`config.mk`:
```
export PLATFORM = asap7
export DESIGN_NAME = exe_stage_flat
export DESIGN_NICKNAME = d
export VERILOG_FILES = /design/src/rtl/exe_if.sv /design/src/rtl/exe_stage.sv /design/src/flat_wrapper.sv
export SDC_FILE = /design/constraint.sdc
export NUM_CORES = 1
export LEC_CHECK = 0
export BUFFER_PORTS_ARGS = -buffer_cell BUFx2_ASAP7_75t_R
export CAP_MARGIN = 20
export CORE_MARGIN = 2
export CORE_UTILIZATION = 50
export CORNER = WC
export CTS_CLUSTER_DIAMETER = 5
export DETAILED_ROUTE_END_ITERATION = 8
export HOLD_SLACK_MARGIN = 5.0
export PLACE_DENSITY = 0.8
export REMOVE_ABC_BUFFERS = 1
export SYNTH_ARGS = -nofsm -noshare
export SYNTH_HDL_FRONTEND = slang
export SYNTH_SLANG_ARGS = --single-unit
```
`constraint.sdc`:
```
# times in ps, capacitances in fF
create_clock -name clk -period 1390 [get_ports clk]
set_input_delay 69.5 -clock clk [delete_from_list [all_inputs] [get_ports clk]]
set_output_delay 69.5 -clock clk [all_outputs]
set_load 5 [all_outputs]
```
`src/rtl/exe_if.sv`:
```
// ID/EX inputs and EX-stage results for the execute stage.
// master drives the ID/EX side; slave is the execute stage.
interface exe_if;
    logic [3:0]  EXE_CMD;
    logic        Mem_R_EN;
    logic        Mem_W_EN;
    logic        S;
    logic        B;
    logic        imm;
    logic [31:0] pc;
    logic [31:0] Val_Rn;
    logic [31:0] Val_Rm;
    logic [11:0] shift_operand;
    logic [23:0] signed_imm_24;
    logic [1:0]  sel_src1;
    logic [1:0]  sel_src2;
    logic [31:0] fwd_mem;
    logic [31:0] fwd_wb;
    logic [31:0] ALU_result;
    logic [31:0] store_data;
    logic [31:0] branch_addr;
    logic        branch_taken;
    logic [3:0]  status;

    modport master (
        output EXE_CMD, Mem_R_EN, Mem_W_EN, S, B, imm,
        output pc, Val_Rn, Val_Rm, shift_operand, signed_imm_24,
        output sel_src1, sel_src2, fwd_mem, fwd_wb,
        input  ALU_result, store_data, branch_addr,
        input  branch_taken, status
    );

    modport slave (
        input  EXE_CMD, Mem_R_EN, Mem_W_EN, S, B, imm,
        input  pc, Val_Rn, Val_Rm, shift_operand, signed_imm_24,
        input  sel_src1, sel_src2, fwd_mem, fwd_wb,
        output ALU_result, store_data, branch_addr,
        output branch_taken, status
    );
endinterface

```
`src/rtl/exe_stage.sv`:
```
// Execute stage: operand forwarding, Val2 generation, ALU,
// registered {N,Z,C,V} status and branch target adder.
module exe_stage (
    input  logic clk,
    input  logic rst,
    exe_if.slave bus
);
    localparam logic [3:0] OP_MOV = 4'b0001;
    localparam logic [3:0] OP_MVN = 4'b1001;
    localparam logic [3:0] OP_ADD = 4'b0010;
    localparam logic [3:0] OP_ADC = 4'b0011;
    localparam logic [3:0] OP_SUB = 4'b0100;
    localparam logic [3:0] OP_SBC = 4'b0101;
    localparam logic [3:0] OP_AND = 4'b0110;
    localparam logic [3:0] OP_ORR = 4'b0111;
    localparam logic [3:0] OP_EOR = 4'b1000;

    function automatic logic [31:0] ror32(
        input logic [31:0] x,
        input logic [4:0]  n
    );
        // shifting by 32 yields 0, so n=0 returns x unchanged
        return (x >> n) | (x << (6'd32 - {1'b0, n}));
    endfunction

    logic [31:0] op1;
    logic [31:0] rm;
    logic [31:0] val2;
    logic [31:0] shifted;
    logic [31:0] res;
    logic [32:0] sum;
    logic [3:0]  alu_op;
    logic [3:0]  flags;
    logic [3:0]  status_d;
    logic [3:0]  status_q;
    logic        mem_en;
    logic        c_in;
    logic        c_out;
    logic        v_out;
    logic        upd;
    logic [4:0]  sh_amt;

    assign mem_en = bus.Mem_R_EN | bus.Mem_W_EN;
    assign c_in   = status_q[1];
    assign sh_amt = bus.shift_operand[11:7];

    always_comb begin
        op1 = bus.Val_Rn;
        unique case (bus.sel_src1)
            2'b01:   op1 = bus.fwd_mem;
            2'b10:   op1 = bus.fwd_wb;
            default: op1 = bus.Val_Rn;
        endcase
    end

    always_comb begin
        rm = bus.Val_Rm;
        unique case (bus.sel_src2)
            2'b01:   rm = bus.fwd_mem;
            2'b10:   rm = bus.fwd_wb;
            default: rm = bus.Val_Rm;
        endcase
    end

    always_comb begin
        shifted = rm;
        unique case (bus.shift_operand[6:5])
            2'b00:   shifted = rm << sh_amt;
            2'b01:   shifted = rm >> sh_amt;
            2'b10:   shifted = 32'($signed(rm) >>> sh_amt);
            default: shifted = ror32(rm, sh_amt);
        endcase
    end

    always_comb begin
        val2 = shifted;
        if (bus.imm)
            val2 = ror32({24'd0, bus.shift_operand[7:0]},
                         {bus.shift_operand[11:8], 1'b0});
        else if (mem_en)
            val2 = {20'd0, bus.shift_operand};
    end

    // address generation for loads/stores always adds
    assign alu_op = mem_en ? OP_ADD : bus.EXE_CMD;

    always_comb begin
        sum   = '0;
        res   = '0;
        c_out = status_q[1];
        v_out = status_q[0];
        upd   = 1'b1;
        unique case (alu_op)
            OP_MOV: res = val2;
            OP_MVN: res = ~val2;
            OP_AND: res = op1 & val2;
            OP_ORR: res = op1 | val2;
            OP_EOR: res = op1 ^ val2;
            OP_ADD, OP_ADC: begin
                sum = {1'b0, op1} + {1'b0, val2}
                    + {32'd0, (alu_op == OP_ADC) & c_in};
                res   = sum[31:0];
                c_out = sum[32];
                v_out = (op1[31] == val2[31]) &&
                        (res[31] != op1[31]);
            end
            OP_SUB, OP_SBC: begin
                // carry out of op1 + ~val2 + cin is NOT borrow
                sum = {1'b0, op1} + {1'b0, ~val2}
                    + {32'd0, (alu_op == OP_SUB) | c_in};
                res   = sum[31:0];
                c_out = sum[32];
                v_out = (op1[31] != val2[31]) &&
                        (res[31] != op1[31]);
            end
            default: begin
                res = '0;
                upd = 1'b0;
            end
        endcase
    end

    always_comb begin
        flags = status_q;
        if (upd)
            flags = {res[31], res == 32'd0, c_out, v_out};
    end

    always_comb begin
        status_d = status_q;
        if (bus.S)
            status_d = flags;
    end

    always_ff @(posedge clk or posedge rst) begin
        if (rst)
            status_q <= 4'b0000;
        else
            status_q <= status_d;
    end

    assign bus.ALU_result   = res;
    assign bus.store_data   = rm;
    assign bus.branch_taken = bus.B;
    assign bus.status       = status_q;
    assign bus.branch_addr  = bus.pc +
        {{6{bus.signed_imm_24[23]}}, bus.signed_imm_24, 2'b00};
endmodule

```
`src/flat_wrapper.sv`:
```
// flat-port wrapper written by rule: the top's interface ports become plain ports
module exe_stage_flat 
  (clk, rst, bus_EXE_CMD, bus_Mem_R_EN, bus_Mem_W_EN, bus_S, bus_B, bus_imm, bus_pc, bus_Val_Rn, bus_Val_Rm, bus_shift_operand, bus_signed_imm_24, bus_sel_src1, bus_sel_src2, bus_fwd_mem, bus_fwd_wb, bus_ALU_result, bus_store_data, bus_branch_addr, bus_branch_taken, bus_status);
  exe_if bus_i ();
  input  logic clk;
  input  logic rst;
  input wire logic [$bits(bus_i.EXE_CMD)-1:0] bus_EXE_CMD;
  input wire logic [$bits(bus_i.Mem_R_EN)-1:0] bus_Mem_R_EN;
  input wire logic [$bits(bus_i.Mem_W_EN)-1:0] bus_Mem_W_EN;
  input wire logic [$bits(bus_i.S)-1:0] bus_S;
  input wire logic [$bits(bus_i.B)-1:0] bus_B;
  input wire logic [$bits(bus_i.imm)-1:0] bus_imm;
  input wire logic [$bits(bus_i.pc)-1:0] bus_pc;
  input wire logic [$bits(bus_i.Val_Rn)-1:0] bus_Val_Rn;
  input wire logic [$bits(bus_i.Val_Rm)-1:0] bus_Val_Rm;
  input wire logic [$bits(bus_i.shift_operand)-1:0] bus_shift_operand;
  input wire logic [$bits(bus_i.signed_imm_24)-1:0] bus_signed_imm_24;
  input wire logic [$bits(bus_i.sel_src1)-1:0] bus_sel_src1;
  input wire logic [$bits(bus_i.sel_src2)-1:0] bus_sel_src2;
  input wire logic [$bits(bus_i.fwd_mem)-1:0] bus_fwd_mem;
  input wire logic [$bits(bus_i.fwd_wb)-1:0] bus_fwd_wb;
  output wire logic [$bits(bus_i.ALU_result)-1:0] bus_ALU_result;
  output wire logic [$bits(bus_i.store_data)-1:0] bus_store_data;
  output wire logic [$bits(bus_i.branch_addr)-1:0] bus_branch_addr;
  output wire logic [$bits(bus_i.branch_taken)-1:0] bus_branch_taken;
  output wire logic [$bits(bus_i.status)-1:0] bus_status;
  assign bus_i.EXE_CMD = bus_EXE_CMD;
  assign bus_i.Mem_R_EN = bus_Mem_R_EN;
  assign bus_i.Mem_W_EN = bus_Mem_W_EN;
  assign bus_i.S = bus_S;
  assign bus_i.B = bus_B;
  assign bus_i.imm = bus_imm;
  assign bus_i.pc = bus_pc;
  assign bus_i.Val_Rn = bus_Val_Rn;
  assign bus_i.Val_Rm = bus_Val_Rm;
  assign bus_i.shift_operand = bus_shift_operand;
  assign bus_i.signed_imm_24 = bus_signed_imm_24;
  assign bus_i.sel_src1 = bus_sel_src1;
  assign bus_i.sel_src2 = bus_sel_src2;
  assign bus_i.fwd_mem = bus_fwd_mem;
  assign bus_i.fwd_wb = bus_fwd_wb;
  assign bus_ALU_result = bus_i.ALU_result;
  assign bus_store_data = bus_i.store_data;
  assign bus_branch_addr = bus_i.branch_addr;
  assign bus_branch_taken = bus_i.branch_taken;
  assign bus_status = bus_i.status;
  exe_stage u_core (.clk(clk), .rst(rst), .bus(bus_i));
endmodule
```
Yosys cells after proc, flatten, opt, wreduce, memory -nomap -nowiden

Cells that the tools add are included.

$add $sub $neg: 7
Equal/unequal tests: 19
Shifts and indexed selects: 6
Muxes and demuxes: 10
Bitwise logic cells: 9
Reduce and logical (&&, ||, !) cells: 10

Operators by type and width:

| cell                                                                  | number |
|---|---|
| 32-bit one-hot mux with 7 select lines                                | 1 |
| 32-bit one-hot mux with 2 select lines                                | 2 |
| 32-bit bitwise OR                                                     | 3 |
| 32-bit one-hot mux with 3 select lines                                | 1 |
| 32-bit by 32-bit adder with 33-bit output                             | 2 |
| 33-bit by 1-bit adder with 33-bit output                              | 2 |
| 32-bit 2-to-1 mux                                                     | 2 |
| 32-bit adder                                                          | 1 |
| 32-bit bitwise AND                                                    | 1 |
| 32-bit zero test                                                      | 1 |
| 32-bit NOT                                                            | 1 |
| 32-bit by 5-bit << shifter with 32-bit output                         | 1 |
| 32-bit by 6-bit << shifter with 32-bit output                         | 1 |
| 8-bit by 6-bit << shifter with 32-bit output                          | 1 |
| 32-bit by 5-bit >> shifter with 32-bit output                         | 1 |
| 8-bit by 5-bit >> shifter with 32-bit output                          | 1 |
| 32-bit by 5-bit >>> shifter with 32-bit output                        | 1 |
| 32-bit bitwise XOR                                                    | 1 |
| 4-bit by 3-bit equality test with 1-bit output, second input constant | 4 |
| 6-bit by 5-bit subtractor with 6-bit output, first input constant     | 2 |
| 9-bit OR reduction                                                    | 1 |
| 4-bit by 2-bit equality test with 1-bit output, second input constant | 2 |
| 4-bit equality test, second input constant                            | 2 |
| 2-bit by 1-bit equality test with 1-bit output, second input constant | 3 |
| other kinds (15)                                                      | 23 |

Flip-flop bits (word level): 4
Input bits: 211
Output and inout bits: 101
Logic and storage cells: 63

Depth between registers and ports, before layout

Gate-level depths: netlist of run 1.

Depth in word-level cells: 13
Depth in mapped cells: 34
Depth with buffers taken out: 34

Least setup slack after synthesis of run 1

No wires, ideal clock.

Path type: input-to-output
Start point: in bus_signed_imm_24[0]
End point: out bus_branch_addr[31]
Arrival time: 1424.5 ps
Data required time: 1320.5 ps
Slack: -104.0 ps
Stages: 34
Path buffers: 0
Cell sequence: AND2x2 -> FAx1 -> INVx1 -> FAx1 -> INVx1 -> FAx1 -> INVx1 -> MAJx2 -> MAJx2 -> FAx1 -> INVx1 -> MAJx2 -> MAJx2 -> FAx1 -> INVx1 -> FAx1 -> INVx1 -> MAJx2 -> MAJx2 -> MAJx2 -> MAJx2 -> MAJx2 -> MAJx2 -> MAJx2 -> MAJx2 -> MAJx2 -> MAJx2 -> MAJx2 -> MAJx2 -> OA21x2 -> OR2x2 -> AND2x2 -> AO32x1 -> XOR2x2

Longest elaborated chain between the ends: 1

Ends and longest elaborated chain:

| element            | line               | source |
|---|---|---|
| start: declaration | flat_wrapper.sv:17 | `input wire logic [$bits(bus_i.signed_imm_24)-1:0] bus_signed_imm_24;` |
| 32-bit adder       | exe_stage.sv:146   | `assign bus.branch_addr = bus.pc +` |
| end: declaration   | flat_wrapper.sv:24 | `output wire logic [$bits(bus_i.branch_addr)-1:0] bus_branch_addr;` |

Every way passes these cells.

Worst setup path in the final report of run 1

Start point: in bus_pc[2]
End point: out bus_branch_addr[31]

Longest elaborated chain between the ends: 1

Ends and longest elaborated chain:

| element            | line               | source |
|---|---|---|
| start: declaration | flat_wrapper.sv:13 | `input wire logic [$bits(bus_i.pc)-1:0] bus_pc;` |
| 32-bit adder       | exe_stage.sv:146   |  |

Every way passes these cells.

==> results of run 1 <==
[layout make-up]
| class | count | share of cell area |
|---|---|---|
| multi-input cells | 2583 | 0.846 |
| repair buffers | 466 | 0.104 |
| tie cells | 4 | 0.000510 |
| flip-flops and latches | 4 | 0.00442 |
| clock buffers | 3 | 0.00153 |
| inverters | 179 | 0.0234 |
| well taps | 233 | 0.0198 |
[routing by layer]
layer / GRT usage / vias to the layer above
M1: - / 11900
M2: 0.322 / 17400
M3: 0.307 / 4666
M4: 0.0924 / 921
M5: 0.0677 / 73
M6: 0.00310 / 10
M7: 0.00194 / -
[cell families after synthesis]
logic type / after synthesis / share of synthesized area
AO/OA/AOI/OAI: 1202 / 0.468
XOR/XNOR: 118 / 0.0592
adder cells (fa/ha/maj): 81 / 0.0356
buffers and inverters: 440 / 0.0917
flip-flops: 4 / 0.00472
other: 1 / 0.000136
AND/OR/NAND/NOR: 1182 / 0.340
[final timing paths]
path / startpoint / end / slack (ps) / depth (start not counted)
worst max register to register: u_core.bus.status[1] / u_core.bus.status[2] / 478 / 16
min in group clk: bus_S / u_core.bus.status[0] / 71 / 3
worst max-delay path: bus_pc[2] / bus_branch_addr[31] / -50 / 36
worst min-delay path: rst / u_core.bus.status[1] / 24 / 2
worst min register to register: u_core.bus.status[2] / u_core.bus.status[2] / 105 / 2
max in group asynchronous: rst / u_core.bus.status[0] / 1353 / 2
[synth_stat cells, types with 57 or more instances]
| master | n |
|---|---|
| AO22x1 | 57 |
| AND2x2 | 222 |
| AND3x1 | 158 |
| AOI21x1 | 81 |
| OR2x2 | 98 |
| OA21x2 | 169 |
| OA33x2 | 59 |
| NAND2x1 | 196 |
| OR3x1 | 207 |
| OAI21x1 | 64 |
| NOR2x1 | 134 |
| BUFx2 | 203 |
| AO21x1 | 272 |
| XNOR2x2 | 101 |
| MAJx2 | 70 |
| INVx1 | 175 |
| OA211x2 | 161 |
| AO221x1 | 58 |
[power breakdown]
group / internal [uW] / switching (uW) / leakage, uW
clock: 5.69 / 1.25 / 0.00990
combinational: 152 / 198 / 3.77
sequential: 2.62 / 0.193 / 0.00900
[metrics by stage]
step	utilization	cell area [sq um]	setup slack, ps	setup TNS, ps
finish	0.540	343	-49.7	-99.2
CTS	0.539	342	-77.1	-219
global route	0.540	343	-108	-365
global placement	0.536	340	-156	-622
detailed placement	0.536	340	-161	-651
floorplan	-	300	-104	-367
[repair_timing]
item                                    4_1_cts  5_1_grt
resized for setup                            27        6
endpoints found under the setup margin        7        8
setup buffers                                 7        7
pin swaps                                    42       22
hold buffers                                  0        0
[critical path, delay by kind of cell]
kind / cells / cell delay, ps
and+or+nand+nor: 3 / 100
xor gates and xnor gates: 1 / 55
buffers and inverters: 8 / 197
AOI/OAI and AO/OA: 2 / 79
adders and majority gates: 22 / 866
==> flow_summary_export.csv, run 1 <==
group,metric,value,unit
power_and_ir_drop,p_per_area,1060,mW/mm^2
placed_design,place_inst,3455,
clock_network,cts_buffer_depth,2,
floorplan,die_area,861,sq um
layout,largest_register_ffs,4,
floorplan,io_pins,312,
critical_path,start_kind,"input port",
critical_path,critical_path_class,"in2out",
layout,stdcell_count,3472,
layout,fill_cells,3519,
yosys,syn_area,321,sq um
global_route,grt_max_degree,81,
critical_path,slowest_delay,55,ps
yosys,ys.flop_type,"DFFASRHQNx1",
critical_path,path_common_cell,"MAJx2",
yosys,yosys.cell_types.count,58,
clock_network,clock_latency,57,ps
critical_path,cp.required,1321,ps
sta,skew,0.768,ps
routing,drc,0,
global_route,grt_use_total,0.161,
clock_network,cts_root_buffer,"BUFx8",
layout,final_layout_size_suffix_gt1_frac,0.466,
sta,final.period_utilization,1.04,
critical_path,slowest_stage,"XOR2x2",
power_and_ir_drop,power.total,364,uW
routing,wl_per_cell,3.59,um
yosys,yosys.area.top_type,"AO21x1",
sta,fin_crit,1440,ps
global_route,grt-ovfl-total,0,
placed_design,gp_congestion,0.802,
sta,rsz0062_at_grt,"true",
layout,multiInputGateArea,290,sq um
sta,finalHoldViolations,0,
sta,slew_viol_final,0,
sta,holdWs,23.6,ps
clock_network,clk_pin_slew,13,ps
routing,drt_iter0_drc,1407,
floorplan,die_w,29.3,um
yosys,async_flop_share,1.00,
floorplan,initial_utilization,0.506,
routing,wl_m2,3190,um
floorplan,dieHeight,29.3,um
yosys,synth_warnings,1,
placed_design,dp_hpwl,10300,um
sta,relSlewSlack,0.191,
layout,most-common-layout-cells,"432 x BUFx2, 272 x AO21x1, 221 x AND2x2, 207 x OR3x1, 196 x NAND2x1",
routing,wl,12500,um
yosys,synth_top_area_share,0.0741,
status,status,"finished, violations left",
global_route,grt_pass1_vias,29000,
yosys,netlist_instances,3028,
floorplan,core_region_area,635,sq um
clock_network,cts_inserted_buffers,3,
power_and_ir_drop,vdd_drop_max,0.624,mV
routing,top_layer,"M7",
layout,final_nets,3463,
layout,syn_to_final_growth,6.77,%
sta,fmax,0.695,GHz
layout,regArea,1.52,sq um
clock_network,cts_tree,"built",
clock_network,htree_levels,1,
layout,n_antenna_cell,0,
routing,drtAntennaViolNets,0,
routing,avgViaCountPerCell,10.1,
sta,setup_viol,4,
yosys,synthTopCellsByArea,"AO21x1 7.4%, AND2x2 6.0%, OA211x2 5.8%",
routing,dr_wl_m3,5440,um
yosys,ys_ff_latch,4,
critical_path,crit_arrival,1370,ps
placed_design,io_buffers,305,
global_route,grt_pass1_wl,17500,um
clock_network,cts.sinks,4,
layout,mostFrequentLayoutCell,"BUFx2",
floorplan,rows,93,
sta,worstMarginPinSlew,259,ps
routing,vias,34900,
status,violations,"setup timing",
critical_path,cp-end-kind,"output port",
sta,fin_ws,-49.7,ps
routing,drt-pass1-iter-count,5,
power_and_ir_drop,power_leakage,3.79,uW
yosys,ys_seq_area_frac,0.00472,
yosys,avgSynthCellArea,0.106,sq um
routing,dr_wl_m4,2720,um
hold_path,worst_hold_path_type,"in2async",
critical_path,crit_path_max_fanout,3,
run,maxCapViolCount,0,
(Power assumes the default switching activity.)
==> run 2, diff against run 1 <==
--- a/config.mk
+++ b/config.mk
@@ -8,12 +8,12 @@
 export BUFFER_PORTS_ARGS = -buffer_cell BUFx2_ASAP7_75t_R
 export CAP_MARGIN = 20
 export CORE_MARGIN = 2
-export CORE_UTILIZATION = 50
+export CORE_UTILIZATION = 55
 export CORNER = WC
 export CTS_CLUSTER_DIAMETER = 5
 export DETAILED_ROUTE_END_ITERATION = 8
 export HOLD_SLACK_MARGIN = 5.0
-export PLACE_DENSITY = 0.8
+export PLACE_DENSITY = 0.86
 export REMOVE_ABC_BUFFERS = 1
 export SYNTH_ARGS = -nofsm -noshare
 export SYNTH_HDL_FRONTEND = slang
==> flow_summary_export.csv, run 2 (synthesis gave the netlist of run 1 again) <==
group,metric,value,unit
status,status,"finished, violations left",
status,violations,"setup timing",
power_and_ir_drop,clkPwrFrac,0.019,
clock_network,htree_levels,1,
layout,mostFrequentLayoutCell,"BUFx2",
critical_path,crit_path_max_fanout,3,
floorplan,die_w,28.2,um
routing,avgViaCountPerCell,10.2,
critical_path,critical_path_class,"in2out",
sta,skew,0.377,ps
critical_path,slowest_stage,"XOR2x2",
routing,wl,12100,um
power_and_ir_drop,p_sw,199,uW
global_route,grt_use_total,0.170,
clock_network,cts_buffer_depth,2,
clock_network,cts_inserted_buffers,3,
critical_path,reg2reg_depth,15,
routing,dr_wl_m4,2730,um
critical_path,path_buf_inv,8,
sta,fmax,0.691,GHz
routing,vias,34800,
layout,final_area,341,sq um
power_and_ir_drop,power_leakage,3.79,uW
clock_network,cts_tree,"built",
power_and_ir_drop,comb_power_share,0.973,
global_route,grt_pass1_vias,29500,
layout,final_layout_size_suffix_gt1_frac,0.466,
layout,multiInputGateArea,290,sq um
placed_design,place_inst,3397,
power_and_ir_drop,sequentialPowerShare,0.008,
hold_path,worst_hold_path_type,"in2async",
clock_network,cts_hold_buf,0,
routing,wl_m2,2960,um
placed_design,io_buffers,305,
power_and_ir_drop,vdd_drop_max,0.433,mV
sta,rsz0062_at_grt,"true",
layout,largest_register_ffs,4,
layout,n_antenna_cell,0,
floorplan,initial_utilization,0.561,
layout,syn_to_final_growth,6.28,%
layout,most-common-layout-cells,"430 x BUFx2, 272 x AO21x1, 221 x AND2x2, 207 x OR3x1, 196 x NAND2x1",
routing,top_layer,"M7",
layout,final_util,0.596,
routing,drtAntennaViolNets,0,
placed_design,postPlaceCellArea,339,sq um
clock_network,clock_latency,57,ps
sta,final.period_utilization,1.04,
clock_network,cts.sinks,4,
floorplan,io_pins,312,
critical_path,cp.required,1321,ps
run,maxCapViolCount,0,
critical_path,path_common_cell,"MAJx2",
critical_path,cp-end-kind,"output port",
power_and_ir_drop,switching_share,0.548,
critical_path,crit_arrival,1378,ps
floorplan,dieHeight,28.2,um
sta,relSlewSlack,0.242,
routing,dr_wl_m3,5100,um
global_route,grt_pass1_wl,17100,um
power_and_ir_drop,p_int,160,uW
sta,fin_crit,1447,ps
global_route,grt-ovfl-total,0,
clock_network,cts_root_buffer,"BUFx8",
placed_design,dp_hpwl,9970,um
power_and_ir_drop,p_per_area,1060,mW/mm^2
layout,regArea,1.52,sq um
routing,drc,0,
layout,stdcell_count,3412,
clock_network,clk_pin_slew,13,ps
routing,drt-pass1-iter-count,5,
sta,fin_ws,-57.4,ps
floorplan,die_area,793,sq um
layout,fill_cells,3032,
placed_design,gp_congestion,0.813,
sta,worstMarginPinSlew,243,ps
sta,slew_viol_final,0,
layout,final_nets,3460,
critical_path,cp_num_cells,36,
routing,wl_per_cell,3.54,um
critical_path,slowest_delay,54,ps
global_route,grt_max_degree,69,
floorplan,core_region_area,572,sq um
critical_path,path_delay_family,"adder cells",
sta,finalHoldViolations,0,
sta,setup_viol,5,
critical_path,start_kind,"input port",
routing,drt_iter0_drc,1455,
sta,holdWs,23.5,ps
floorplan,rows,88,
run 2: area by class of cell:
type / count / share of cell area
multi-input combinational: 2583 / 0.850
timing repair buffer: 463 / 0.105
inverter: 179 / 0.0235
tap: 176 / 0.0150
sequential: 4 / 0.00444
clock buffer: 3 / 0.00154
tie: 4 / 0.000513
run 2: what timing repair did:
| item | in CTS | in global routing |
|---|---|---|
| pin swaps | 42 | 11 |
| setup buffers | 5 | 7 |
| resized for setup | 25 | 10 |
| setup endpoints to repair | 7 | 9 |
run 2: final timing paths:
path                                 startpoint              endpoint  slack (ps)
max                                   bus_pc[2]   bus_branch_addr[31]         -57
min                                         rst  u_core.bus.status[3]          23
max reg2reg                u_core.bus.status[1]  u_core.bus.status[2]         519
min reg2reg                u_core.bus.status[2]  u_core.bus.status[2]         101
max in group asynchronous                   rst  u_core.bus.status[1]        1353
min in group clk                          bus_S  u_core.bus.status[0]          69
run 2: routing by layer:
layer / vias up / global-route usage
M2: 17000 / 0.330
M4: 1102 / 0.103
M6: 12 / 0.00614
M1: 11900 / -
M7: - / 0.00210
M5: 123 / 0.0784
M3: 4649 / 0.319
run 2: power groups by stage:
| stage | Sequential, uW | Combinational (uW) | Clock [uW] |
|---|---|---|---|
| after floorplan | 2.82 | 261 | 0 |
| after global placement | 2.86 | 340 | 0 |
| after detailed placement | 2.87 | 343 | 0 |
| after CTS | 2.84 | 344 | 6.94 |
| after global routing | 2.85 | 360 | 7.23 |
| final | 2.84 | 353 | 6.94 |
run 2: metrics by stage:
stage / setup TNS [ps] / power [uW] / setup slack, ps
6_report: -174 / 363 / -57.4
5_1_grt: -400 / 370 / -101
4_1_cts: -207 / 354 / -74.5
3_5_place_dp: -724 / 345 / -170
3_3_place_gp: -640 / 342 / -159
2_1_floorplan: -367 / 264 / -104
==> run 3, diff against run 2 <==
--- a/config.mk
+++ b/config.mk
@@ -7,8 +7,10 @@
 export LEC_CHECK = 0
 export BUFFER_PORTS_ARGS = -buffer_cell BUFx2_ASAP7_75t_R
 export CAP_MARGIN = 20
+export CELL_PAD_IN_SITES_DETAIL_PLACEMENT = 1
+export CELL_PAD_IN_SITES_GLOBAL_PLACEMENT = 1
 export CORE_MARGIN = 2
-export CORE_UTILIZATION = 55
+export CORE_UTILIZATION = 42
 export CORNER = WC
 export CTS_CLUSTER_DIAMETER = 5
 export DETAILED_ROUTE_END_ITERATION = 8
==> flow_summary_export.csv, run 3 (synthesis gave the netlist of run 1 again) <==
group,metric,value,unit
power_and_ir_drop,p_per_area,1070,mW/mm^2
floorplan,dieHeight,31.6,um
routing,drt-pass1-iter-count,5,
global_route,grt_use_total,0.153,
critical_path,cp.required,1321,ps
layout,final_nets,3488,
sta,fmax,0.690,GHz
critical_path,path_buf_inv,8,
clock_network,clock_latency,57,ps
routing,wl_per_cell,3.93,um
floorplan,initial_utilization,0.427,
critical_path,crit_path_max_fanout,3,
global_route,grt_pass1_vias,30300,
power_and_ir_drop,vdd_drop_max,0.374,mV
critical_path,crit_arrival,1380,ps
clock_network,clk_pin_slew,13,ps
routing,avgViaCountPerCell,10.1,
floorplan,rows,101,
status,violations,"setup timing",
clock_network,cts_buffer_depth,2,
clock_network,htree_levels,1,
routing,drt_iter0_drc,1278,
layout,final_util,0.460,
layout,n_antenna_cell,0,
sta,worstMarginPinSlew,260,ps
floorplan,core_region_area,752,sq um
global_route,grt-ovfl-total,0,
run,maxCapViolCount,0,
power_and_ir_drop,power_leakage,3.84,uW
critical_path,path_delay_family,"adder cells",
placed_design,place_inst,3490,
placed_design,pre_cts_slack,-166,ps
layout,mostFrequentLayoutCell,"BUFx2",
floorplan,die_area,0.00100,sq mm
power_and_ir_drop,sequentialPowerShare,0.008,
clock_network,cts_root_buffer,"BUFx8",
clock_network,cts.sinks,4,
sta,final.period_utilization,1.04,
sta,finalHoldViolations,0,
critical_path,slowest_delay,54,ps
power_and_ir_drop,p_sw,204,uW
sta,fin_crit,1449,ps
routing,drc,0,
routing,wl,13800,um
sta,skew,0.703,ps
sta,rsz0062_at_grt,"true",
power_and_ir_drop,clkPwrFrac,0.019,
global_route,grt_pass1_wl,19100,um
placed_design,io_buffers,305,
critical_path,cp-end-kind,"output port",
placed_design,gp_congestion,0.804,
routing,vias,35400,
layout,syn_to_final_growth,7.86,%
critical_path,start_kind,"input port",
layout,stdcell_count,3517,
placed_design,dp_hpwl,11300,um
critical_path,critical_path_class,"in2out",
routing,drtAntennaViolNets,0,
sta,relSlewSlack,0.188,
critical_path,slowest_stage,"XOR2x2",
critical_path,path_common_cell,"MAJx2",
sta,slew_viol_final,0,
power_and_ir_drop,comb_power_share,0.974,
power_and_ir_drop,p_int,162,uW
status,status,"finished, violations left",
layout,final_layout_size_suffix_gt1_frac,0.471,
power_and_ir_drop,switching_share,0.552,
clock_network,cts_inserted_buffers,3,
floorplan,die_w,31.6,um
clock_network,cts_tree,"built",
floorplan,io_pins,312,
global_route,grt_max_degree,73,
layout,largest_register_ffs,4,
sta,setup_viol,5,
sta,fin_ws,-59.4,ps
hold_path,worst_hold_path_type,"in2async",
layout,most-common-layout-cells,"449 x BUFx2, 271 x AO21x1, 221 x AND2x2, 207 x OR3x1, 196 x NAND2x1",
run 3: cell types whose count changed in the layout (fill, tap and decap cells not counted), sizes merged:
cell | before | now
INV | 179 | 180
BUF | 466 | 493
run 3: worst paths after layout:
kind,startpoint,to,slack (ps),cells past startpoint
worst max register to register,u_core.bus.status[1],u_core.bus.status[2],486,16
min in group clk,bus_S,u_core.bus.status[0],70,3
worst min-delay path,rst,u_core.bus.status[3],25,2
worst max-delay path,bus_pc[2],bus_branch_addr[31],-59,36
worst min register to register,u_core.bus.status[2],u_core.bus.status[2],104,2
max in group asynchronous,rst,u_core.bus.status[2],1352,2
run 3: timing repair:
action	CTS	global route
setup buffers	9	12
hold buffers	0	0
endpoints found under the setup margin	7	10
cloned	0	4
pin swaps	42	18
resized for setup	26	25
run 3: metrics by stage:
step           instance area, sq um  hold slack (ps)  TNS, ps  total power [uW]
2_1_floorplan                   300             54.1     -367               264
4_1_cts                         344             25.2     -260               361
6_report                        346             24.6     -188               370
3_5_place_dp                    342             84.9     -698               352
5_1_grt                         346             26.0     -472               379
3_3_place_gp                    342             83.2     -589               349
run 3: cell type report:
class | instances | area [sq um]
inverters | 179 | 8.08
repair buffers | 490 | 38.3
repair inverters | 1 | 0.0875
tie cells | 4 | 0.175
well taps | 253 | 7.38
multi-input cells | 2583 | 290
fillers | 5474 | 406
clock buffers | 3 | 0.525
flip-flops and latches | 4 | 1.52
run 3: worst reg2reg max path, delay by kind of cell (launching register included):
kind,cells,stage delay (ps)
fa+ha+maj,2,136
simple gates,9,443
flops,1,97
buf+inv,2,65
xor+xnor,1,41
compound gates,2,91
run 3: per-layer routing:
metal | GRT usage | vias up | wire length, um
M1 | - | 11900 | -
M2 | 0.312 | 18400 | 3840
M3 | 0.299 | 4248 | 6200
M4 | 0.0803 | 748 | 2760
M5 | 0.0546 | 56 | 939
M6 | 0.000361 | 12 | 47
M7 | 0.00554 | - | 44
run 3: power groups by stage:
stage / clock, uW / sequential [uW] / combinational, uW
floorplan: 0 / 2.82 / 261
global placement: 0 / 2.85 / 346
detailed placement: 0 / 2.87 / 349
CTS: 6.95 / 2.84 / 351
global route: 7.15 / 2.86 / 369
finish: 6.91 / 2.83 / 361
